<file path="src/rtl/the_ffm.sv">
// the_ffm: four-channel UART telemetry collector for the Orbita serial line.
// Every poll period the four sensor UARTs are asked for data (dRX pulse), up to NBYTES bytes per
// channel are collected, and at the next poll tick the collected bytes are sent as one frame:
// ORB_HDR followed by ch1..ch4 fields, every byte MSB first, each bit held ORB_DIV cycles.
// Optional build macro SYNC_CHECK_EN: a channel whose bytes 0, 5 and 10 are not all 8'h55 is sent
// as all zeros. Without it, bytes are sent unchecked.
// BAUD_DIV and ORB_DIV must be at least 2; NBYTES must be at least 11 when SYNC_CHECK_EN is set.
module the_ffm #(
    parameter int unsigned POLL_DIV = 80000,
    parameter int unsigned REQ_LEN  = 80,
    parameter int unsigned BAUD_DIV = 16,
    parameter int unsigned NBYTES   = 15,
    parameter int unsigned ORB_DIV  = 25,
    parameter logic [7:0]  ORB_HDR  = 8'hE1
) (
    input  logic clk80,
    input  logic rst_n,
    input  logic UART1_RX,
    input  logic UART3_RX,
    input  logic UART4_RX,
    input  logic UART5_RX,
    output logic UART1_dRX,
    output logic UART3_dRX,
    output logic UART4_dRX,
    output logic UART5_dRX,
    output logic Orb_serial
);

    localparam int unsigned NCH   = 4;
    localparam int unsigned NSLOT = NCH * NBYTES;
    localparam int unsigned PW    = $clog2(POLL_DIV);
    localparam int unsigned RW    = $clog2(REQ_LEN + 1);
    localparam int unsigned BW    = $clog2(BAUD_DIV);
    localparam int unsigned CW    = $clog2(NBYTES + 1);
    // frame byte index: 0 is the header, 1..NSLOT are snapshot bytes
    localparam int unsigned SW    = $clog2(NSLOT + 1);
    localparam int unsigned OW    = $clog2(ORB_DIV);

    typedef enum logic [1:0] {RxIdle, RxStart, RxData, RxStop} rx_state_e;

    logic [NCH-1:0]        rx_in;
    logic [NCH-1:0]        armed_q;
    logic [NCH-1:0]        rx_ok;
    logic [NCH-1:0][7:0]   rx_byte;

    assign rx_in = {UART5_RX, UART4_RX, UART3_RX, UART1_RX};

    // ------------------------------------------------------------------ poll timing
    logic [PW-1:0] poll_q;
    logic          tick;

    assign tick = (poll_q == PW'(POLL_DIV - 1));

    // Free-running poll period counter; wraps on the tick
    always_ff @(posedge clk80) begin
        if (!rst_n) begin
            poll_q <= '0;
        end else if (tick) begin
            poll_q <= '0;
        end else begin
            poll_q <= poll_q + 1'b1;
        end
    end

    logic [RW-1:0] req_q;
    logic          drx_q;
    logic          drx_fall;

    // request pulse ends at this edge; receivers arm here
    assign drx_fall = drx_q && (req_q == '0) && !tick;

    // Data request pulse: high for exactly REQ_LEN cycles starting at the tick
    always_ff @(posedge clk80) begin
        if (!rst_n) begin
            drx_q <= 1'b0;
            req_q <= '0;
        end else if (tick) begin
            drx_q <= 1'b1;
            req_q <= RW'(REQ_LEN - 1);
        end else if (req_q != '0) begin
            req_q <= req_q - 1'b1;
        end else begin
            drx_q <= 1'b0;
        end
    end

    assign UART1_dRX = drx_q;
    assign UART3_dRX = drx_q;
    assign UART4_dRX = drx_q;
    assign UART5_dRX = drx_q;

    // ------------------------------------------------------------------ UART receivers
    for (genvar c = 0; c < NCH; c++) begin : g_rx
        // [0] first sync flop, [1] synchronised level, [2] previous synchronised level
        logic [2:0]    sync_q;
        rx_state_e     st_q;
        logic [BW-1:0] bcnt_q;
        logic [2:0]    bit_q;
        logic [7:0]    sh_q;

        // Start detect, half-bit recheck, mid-bit data sampling, stop-bit sampling
        always_ff @(posedge clk80) begin
            if (!rst_n) begin
                sync_q <= 3'b111;
                st_q   <= RxIdle;
                bcnt_q <= '0;
                bit_q  <= '0;
                sh_q   <= '0;
            end else begin
                sync_q <= {sync_q[1:0], rx_in[c]};
                unique case (st_q)
                    RxIdle: begin
                        if (armed_q[c] && sync_q[2] && !sync_q[1]) begin
                            st_q   <= RxStart;
                            bcnt_q <= '0;
                        end
                    end
                    RxStart: begin
                        if (bcnt_q == BW'(BAUD_DIV / 2 - 1)) begin
                            bcnt_q <= '0;
                            bit_q  <= '0;
                            st_q   <= sync_q[1] ? RxIdle : RxData;
                        end else begin
                            bcnt_q <= bcnt_q + 1'b1;
                        end
                    end
                    RxData: begin
                        if (bcnt_q == BW'(BAUD_DIV - 1)) begin
                            bcnt_q <= '0;
                            sh_q   <= {sync_q[1], sh_q[7:1]};
                            bit_q  <= bit_q + 1'b1;
                            if (bit_q == 3'd7) begin
                                st_q <= RxStop;
                            end
                        end else begin
                            bcnt_q <= bcnt_q + 1'b1;
                        end
                    end
                    RxStop: begin
                        if (bcnt_q == BW'(BAUD_DIV - 1)) begin
                            bcnt_q <= '0;
                            st_q   <= RxIdle;
                        end else begin
                            bcnt_q <= bcnt_q + 1'b1;
                        end
                    end
                    default: st_q <= RxIdle;
                endcase
            end
        end

        // good byte: stop bit sampled high
        assign rx_ok[c]   = (st_q == RxStop) && (bcnt_q == BW'(BAUD_DIV - 1)) && sync_q[1];
        assign rx_byte[c] = sh_q;
    end

    // ------------------------------------------------------------------ receive buffer
    logic [NSLOT-1:0][7:0]  rx_buf_q;
    logic [NCH-1:0][CW-1:0] cnt_q;

    // Collect good bytes per channel; the tick clears everything and wins over a store
    always_ff @(posedge clk80) begin
        if (!rst_n) begin
            rx_buf_q <= '0;
            cnt_q    <= '0;
            armed_q  <= '0;
        end else if (tick) begin
            rx_buf_q <= '0;
            cnt_q    <= '0;
            armed_q  <= '0;
        end else begin
            for (int c = 0; c < NCH; c++) begin
                if (drx_fall) begin
                    armed_q[c] <= 1'b1;
                end else if (armed_q[c] && rx_ok[c]) begin
                    rx_buf_q[SW'(c * NBYTES) + SW'(cnt_q[c])] <= rx_byte[c];
                    cnt_q[c] <= cnt_q[c] + 1'b1;
                    if (cnt_q[c] == CW'(NBYTES - 1)) begin
                        armed_q[c] <= 1'b0;
                    end
                end
            end
        end
    end

    logic [NSLOT-1:0][7:0] snap_src;

    // Snapshot contents as they will be sent
    always_comb begin
        snap_src = rx_buf_q;
`ifdef SYNC_CHECK_EN
        for (int c = 0; c < NCH; c++) begin
            if (rx_buf_q[c * NBYTES] != 8'h55 || rx_buf_q[c * NBYTES + 5] != 8'h55 ||
                rx_buf_q[c * NBYTES + 10] != 8'h55) begin
                for (int b = 0; b < NBYTES; b++) begin
                    snap_src[c * NBYTES + b] = 8'h00;
                end
            end
        end
`endif
    end

    // ------------------------------------------------------------------ snapshot / serializer
    logic [NSLOT-1:0][7:0] tx_snap_q;
    logic [NSLOT-1:0][7:0] pend_q;
    logic                  pend_vld_q;
    logic                  snap_go_q;
    logic                  ser_busy_q;
    logic [SW-1:0]         byte_q;
    logic [2:0]            bit_q;
    logic [OW-1:0]         div_q;
    logic                  orb_q;
    logic                  ser_done;
    logic [7:0]            cur_byte;
    logic [7:0]            next_byte;

    assign ser_done = ser_busy_q && (div_q == OW'(ORB_DIV - 1)) && (bit_q == 3'd0) &&
                      (byte_q == SW'(NSLOT));

    // Snapshot load; a tick during a frame is parked until the frame ends (newest wins)
    always_ff @(posedge clk80) begin
        if (!rst_n) begin
            tx_snap_q  <= '0;
            pend_q     <= '0;
            pend_vld_q <= 1'b0;
            snap_go_q  <= 1'b0;
        end else begin
            snap_go_q <= 1'b0;
            if (tick) begin
                if ((ser_busy_q && !ser_done) || snap_go_q) begin
                    pend_q     <= snap_src;
                    pend_vld_q <= 1'b1;
                end else begin
                    tx_snap_q  <= snap_src;
                    pend_vld_q <= 1'b0;
                    snap_go_q  <= 1'b1;
                end
            end else if (ser_done && pend_vld_q) begin
                tx_snap_q  <= pend_q;
                pend_vld_q <= 1'b0;
                snap_go_q  <= 1'b1;
            end
        end
    end

    // Byte currently on the line and the one after it
    always_comb begin
        cur_byte  = ORB_HDR;
        next_byte = 8'h00;
        if (byte_q != '0) begin
            cur_byte = tx_snap_q[byte_q - 1'b1];
        end
        if (byte_q < SW'(NSLOT)) begin
            next_byte = tx_snap_q[byte_q];
        end
    end

    // Frame serializer: header then snapshot bytes, MSB first, ORB_DIV cycles per bit
    always_ff @(posedge clk80) begin
        if (!rst_n) begin
            ser_busy_q <= 1'b0;
            byte_q     <= '0;
            bit_q      <= '0;
            div_q      <= '0;
            orb_q      <= 1'b1;
        end else if (!ser_busy_q) begin
            orb_q <= 1'b1;
            if (snap_go_q) begin
                ser_busy_q <= 1'b1;
                byte_q     <= '0;
                bit_q      <= 3'd7;
                div_q      <= '0;
                orb_q      <= ORB_HDR[7];
            end
        end else if (div_q != OW'(ORB_DIV - 1)) begin
            div_q <= div_q + 1'b1;
        end else begin
            div_q <= '0;
            if (bit_q != 3'd0) begin
                bit_q <= bit_q - 1'b1;
                orb_q <= cur_byte[bit_q - 1'b1];
            end else if (byte_q == SW'(NSLOT)) begin
                ser_busy_q <= 1'b0;
                orb_q      <= 1'b1;
            end else begin
                byte_q <= byte_q + 1'b1;
                bit_q  <= 3'd7;
                orb_q  <= next_byte[7];
            end
        end
    end

    assign Orb_serial = orb_q;

endmodule

</file>
<file path="config.mk">
export PLATFORM = ihp-sg13g2
export DESIGN_NAME = the_ffm
export DESIGN_NICKNAME = d
export VERILOG_FILES = /design/src/rtl/the_ffm.sv
export SDC_FILE = /design/constraint.sdc
export NUM_CORES = 2
export LEC_CHECK = 0
export BUFFER_PORTS_ARGS = -buffer_cell sg13g2_buf_2
export CAP_MARGIN = 20
export CORE_UTILIZATION = 28
export CTS_CLUSTER_SIZE = 4
export DETAILED_ROUTE_END_ITERATION = 16
export PLACE_DENSITY = 0.48
export SETUP_SLACK_MARGIN = 0.02
export SLEW_MARGIN = 20
export SYNTH_ARGS = -nofsm -noshare
export SYNTH_HDL_FRONTEND = slang
export SYNTH_SLANG_ARGS = --single-unit
export TNS_END_PERCENT = 50
</file>
<file path="constraint.sdc">
create_clock -name clk80 -period 5.79 [get_ports clk80]
set_input_delay 0.579 -clock clk80 [delete_from_list [all_inputs] [get_ports clk80]]
set_output_delay 0.579 -clock clk80 [all_outputs]
set_load 0.01 [all_outputs]
</file>
* After elaboration in Yosys (flattened, before gate mapping) *
Index checks and enable logic that the tools add are counted.

storage, ports and cells
  register bits after elaboration = 1583
  input bits = 6
  output and inout port bits = 5
  logic and storage cells = 539

operators by class
  add/sub/neg operators = 21
  order comparisons = 12
  equal/unequal tests = 58
  muxes and demuxes = 135
  bitwise operators = 2
  reductions and logical operators = 92

operator list
  operator                                             count
  two-way mux 480 bit                                  17
  bitwise mux 480 bit                                  4
  demux 8 bit (select 6 bit)                           3
  binary-select mux 8 bit (select 6 bit)               2
  two-way mux 8 bit                                    8
  two-way mux 2 bit                                    24
  two-way mux 4 bit                                    12
  != test 2 bit (second input constant)                24
  case mux 4 bit (3 select lines)                      4
  two-way mux 3 bit                                    13
  adder 4 x 1 -> 4 bit (second input constant)         8
  demux 8 bit (select 4 bit)                           1
  equality test 4 bit (second input constant)          8
  case mux 2 bit (4 select lines)                      4
  logical AND 1 bit                                    31
  two-way mux 6 bit                                    5
  AND reduction 2 bit                                  15
  nonzero test 2 bit                                   15
  < comparator 6 x 7 -> 1 bit (second input constant)  4
  two-way mux 1 bit                                    28
  case mux 3 bit (2 select lines)                      4
  AND reduction 5 bit                                  4
  adder 17 x 1 -> 17 bit (second input constant)       1
  equality test 17 bit (second input constant)         1
  40 further kinds                                     80

* Longest topological paths before layout *
  depth after elaboration = 22
  mapped depth = 16
  gate-level depth less buffers = 9

* Least setup slack after synthesis *
No wires, ideal clock.

  kind = reg-to-reg
  start = register poll_q[0]
  end = register rx_buf_q[121] (netlist bit)
  library setup time = 0.138 ns
  arrival = 1.728 ns
  data required time = 5.652 ns
  slack = 3.924 ns
  stages on the path, launching flop included = 17
  buffers on the path = 7
  period minus slack after synthesis = 1.866 ns
  cell sequence = dfrbpq_1 buf_8 and4_1 buf_8 and4_1 buf_8 and2_2 buf_8 or2_2 buf_8 nand2_2 nor3_2 nand2_2 buf_8 nor2b_2 buf_8 a221oi_1

between the ends
  cells in the longest elaborated chain, start to end = 19
  elaborated cells between the ends (all ways) = 20
  those cells by class = eq/ne: 1; mux: 16; reduce/logical: 3

ends and longest elaborated chain
  element                        line  source
  start, declared                49    logic [PW-1:0] poll_q;
  start signal, assigned         61    poll_q <= poll_q + 1'b1;
  equality test 17 bit *         52    assign tick = (poll_q == PW'(POLL_DIV - 1));
  logical NOT 1 bit              70    assign drx_fall = drx_q && (req_q == '0) && !tick;
  logical AND 1 bit              70
  two-way mux 480 bit            173   if (drx_fall) begin
  two-way mux 480 bit            167   end else if (tick) begin
  two-way mux 480 bit            163   if (!rst_n) begin
  bitwise mux 480 bit            176   rx_buf_q[SW'(c * NBYTES) + SW'(cnt_q[c])] <= rx_byte[c];
  two-way mux 480 bit            175   end else if (armed_q[c] && rx_ok[c]) begin
  [... 3 more ...]               n/a
  bitwise mux 480 bit            176
  two-way mux 480 bit            175
  two-way mux 480 bit            173
  two-way mux 480 bit            167
  two-way mux 480 bit            163
  bitwise mux 480 bit            176
  two-way mux 480 bit            175
  two-way mux 480 bit            173
  end signal, assigned by index  176
  end, declared                  158   logic [NSLOT-1:0][7:0] rx_buf_q;

Mark *: on every way between the ends. The rest lies on a longest branch, timed or not. The select of a mux whose other input is x is not followed.
A chain may end at the register's enable or synchronous reset.

* Worst setup path in the final report *
  start = register byte_q[5]
  end = register tx_snap_q[165] (netlist bit)

between the ends
  cells in the longest elaborated chain, start to end = 7
  elaborated cells between the ends (all ways) = 9
  those cells by class = eq/ne: 2; reduce/logical: 7

ends and longest elaborated chain
  element                          line  source
  start, declared                  209   logic [SW-1:0] byte_q;
  start signal, assigned           286   byte_q <= byte_q + 1'b1;
  equality test 6 bit *            218   (byte_q == SW'(NSLOT));
  logical AND 1 bit *              217   assign ser_done = ser_busy_q && (div_q == OW'(ORB_DIV - 1)) && (bit_q == 3'd0) &&
  logical NOT 1 bit                230   if ((ser_busy_q && !ser_done) || snap_go_q) begin
  logical AND 1 bit                230
  logical OR 1 bit                 230
  != test 2 bit (no line)          n/a
  AND reduction 2 bit (no line) *  n/a
  end signal, assigned             234   tx_snap_q <= snap_src;
  end signal, assigned             239   tx_snap_q <= pend_q;
  end, declared                    204   logic [NSLOT-1:0][7:0] tx_snap_q;

Mark *: on every way between the ends. The rest lies on a longest branch, timed or not.

==> impl_results.md <==
* Outcome: finished, violations left
* Violated checks: max-fanout violations
* Final worst-path setup slack at 2530 ps
* Pwr dens at 184 nW/um2
* Clock-pin slew on the worst setup and hold paths at 20 ps
* TritonCTS clock tree: built
* Routed Metal4 length at 2.73 mm
* Placement Cell Area at 154000 um2
* Fillers at 32589
* Row count at 190
* FF-to-FF setup slack at 2530 ps
* Core footprint at 517000 um2
* Inserted Diodes at 0
* Setup violators final at 0
* Worst setup startpoint: byte_q[5]$_SDFFE_PN0P_
* Number of distinct library cells after synthesis at 39
* Psw at 5.01 mW
* # DRC at 0
* Buf/Inv on CP at 5
* Vias per inst at 5.72
* Tapcell Cnt at 0
* Routed vias at 57008
* First-pass GRT wire length at 462 mm
* Syn Area/Cell at 18.4 um2
* Layout cell share with drive strength beyond 1 at 5.50%
* Final Hold Fails at 0
* RSZ-0062 raised after global routing: no
* Final instance area at 178000 um2
* Register area share after synthesis at 53.4%
* Max-cap viol count at 0
* Most used cell, CP: buf_1
* I/O Buffers at 10
* Worst path required time at 6140 ps
* Synth Instances at 7889
* Tmin final at 3260 ps
* Internal cell power at 27.7 mW
* WL Metal2 at 166 mm
* Crit-path slowest cell: a21o_1
* Delay of the slowest critical-path stage at 400 ps
* Largest area contributor in the netlist: dfrbpq_1
* Max Buffers Root-to-Sink at 4
* Clock Skews at 32.7 ps
* Post-route ant nets at 0
* Cell family with most CP delay: buffers and inverters
* Pin slew with the least headroom to its limit at 1530 ps
* Congestion Overflow GR at 0
* CTS Sinks at 1583
* Comb pwr share at 1.0%
* Capturing point of the worst reg2reg path: tx_snap_q[165]$_SDFFE_PN0P_
* Sw Ratio at 15.3%
* Fin crit share at 56.3%
* Area grow syn2layout at 22.3%
* Ys flop type: dfrbpq_1
* Area contributors post-synth: dfrbpq_1 53%, mux2_1 12%, a21oi_1 6.5%
* Die area at 570000 um2
* Synth Cell Area at 145000 um2
* CP Capture Point: tx_snap_q[165]$_SDFFE_PN0P_
* Pins over their slew limit at 0
* Die Height at 755 um
* Antenna violations before repair at 2
* DIE WIDTH at 755 um
* CP max FO at 8
* Vias in the first global route at 60388
* Cell Chain, Critical Path: nand2_2 > nor4_2 > nand3_1 > o21ai_1 > nor2b_1 > a21o_1 > buf_4 > buf_1 > buf_1 > buf_1 > buf_1 > mux2_1 > and2_1
* Startpoint Class: flop
* CTS resizes at 0
* Synth Warn # at 1
* Final GP Congestion at 0.448
* WL final at 311 mm
* DRT iter0 DRCs at 2278
* Post-DP HPWL at 232 mm
* WL/cell at 31.1 um
* Setup Buffers After CTS at 0
* R2R Path Start: byte_q[5]$_SDFFE_PN0P_
* Initial Util at 28.1%
* GRT Util Overall at 6.93%
* Routed length on Metal3 at 141 mm
* VDD IR-drop max at 7.51 mV
* Fmax at 0.307 GHz
* Max transition margin at 39.0%
* Clock Power Share at 53.6%
* Crit end category: flop
* Post-CTS Hold Buffers at 0
* Drt first pass iters at 5
* Critical path data arrival time at 3620 ps
* CP Class: flop to flop
* R2R cell count at 13
* TNS Setup at 0 ps
* Layout Nets at 9944
* Latest clock arrival within the worst-skew pair at 490 ps
* CP Depth at 13
* Root Driver: buf_16
* Most frequent cells in the layout: 1583 x dfrbpq_1, 1583 x tiehi, 1048 x a21oi_1, 986 x mux2_1, 950 x nand2_1
* Largest net degree at the start of global routing at 17
* H-tree depth at 6
* Placement Setup Slack at 2490 ps
* Max layer used: Metal5
* Top-area cell type share of the netlist area at 53.4%
* Hold WS at 262 ps
* TritonCTS buffer count at 477
* Path type of the worst min-delay path: flop to flop
* Flop pwr share at 45.4%
* Leakage power at 22300 nW
* I/O pin total at 11
* Max-fanout violation count at 1
* Synth Register Bits at 1583
sequential cells by signal (all words and copies together) (netlist names), 3 cells and up:
register and count:
poll_q 17, armed_q 4, g_rx.sync_q 12, req_q 7, cnt_q 16, byte_q 6, g_rx.sh_q 32, tx_snap_q 480
g_rx.bit_q 12, div_q 5, g_rx.bcnt_q 16, g_rx.st_q 8, bit_q 3, pend_q 480, rx_buf_q 480
worst min path at each step:
stage	cells after the start	startpoint	end	slack (ps)
after floorplan	1	g_rx[0].sync_q[0]$_SDFF_PN1_	g_rx[0].sync_q[1]$_SDFF_PN1_	250
after global placement	1	g_rx[1].sync_q[0]$_SDFF_PN1_	g_rx[1].sync_q[1]$_SDFF_PN1_	260
final	1	g_rx[1].sync_q[0]$_SDFF_PN1_	g_rx[1].sync_q[1]$_SDFF_PN1_	260
after global routing	2	UART4_RX	g_rx[2].sync_q[0]$_SDFF_PN1_	100
after detailed placement	1	g_rx[0].sync_q[0]$_SDFF_PN1_	g_rx[0].sync_q[1]$_SDFF_PN1_	260
after CTS	2	UART4_RX	g_rx[2].sync_q[0]$_SDFF_PN1_	60
cell usage after synthesis (20+ instances only):
master       n
buf_2      213
a22oi_1     21
buf_4       90
and2_1     531
nand2_1    950
nor2_1     675
xnor2_1     24
a21oi_1   1048
nor4_1      20
or2_1       26
buf_1      421
nand4_1     27
nor3_1      38
o21ai_1    116
nand2b_1    89
mux2_1     986
a221oi_1    33
inv_1       66
dfrbpq_1  1583
buf_8       75
nand3_1    135
mux4_1     106
nor2b_1    527
final cells by class:
| class | instances | area [um2] | area share [%] |
|---|---|---|---|
| clock buffer | 513 | 23300 | 13.1 |
| clock inverter | 1 | 5.44 | 0.00306 |
| inverter | 66 | 359 | 0.202 |
| multi-input combinational | 5440 | 59300 | 33.3 |
| sequential | 1583 | 77500 | 43.6 |
| tie | 1583 | 11500 | 6.47 |
| timing repair buffer | 787 | 5740 | 3.23 |
layer usage:
metal | vias up | global-route usage (%)
Metal5 | - | 0.0313
Metal4 | 20 | 0.00213
Metal3 | 488 | 11.7
Metal2 | 26068 | 16.3
Metal1 | 30432 | -
worst reg2reg max path, stage by stage, from the launching register on:
cell	delay [ps]
dfrbpq_1	210
nand2_2	150
nor4_2	280
nand3_1	260
o21ai_1	130
nor2b_1	170
a21o_1	400
buf_4	240
buf_1	200
buf_1	290
buf_1	270
buf_1	240
mux2_1	210
and2_1	70
power by group through the flow:
stage / Clock, mW / Sequential [mW] / Combinational, mW
CTS: 17.7 / 14.9 / 0.325
detailed placement: 0 / 15.0 / 0.324
finish: 17.6 / 14.9 / 0.335
global route: 18.2 / 14.9 / 0.393
global placement: 0 / 15.0 / 0.322
floorplan: 0 / 15.0 / 0.247
kinds of logic (layout without fill, tap and decap cells):
logic type,count (synthesis),in the layout,share of synthesized area [%]
AND/OR/NAND/NOR,3073,3073,17.4
flip-flops,1583,1583,53.4
AO/OA/AOI/OAI,1235,1235,7.91
multiplexers,1092,1092,15.1
buffers and inverters,865,1367,5.80
XOR/XNOR,40,40,0.400
other,1,1583,0.00500
per-stage QoR:
step / utilization (%) / total power, mW / instances
floorplan: - / 15.2 / 9471
global placement: 29.9 / 15.3 / 9459
detailed placement: 29.9 / 15.3 / 9459
CTS: 34.4 / 32.9 / 9973
global route: 34.4 / 33.5 / 9973
finish: 34.4 / 32.8 / 9973
Note: power is estimated with default switching activity, not from simulation.
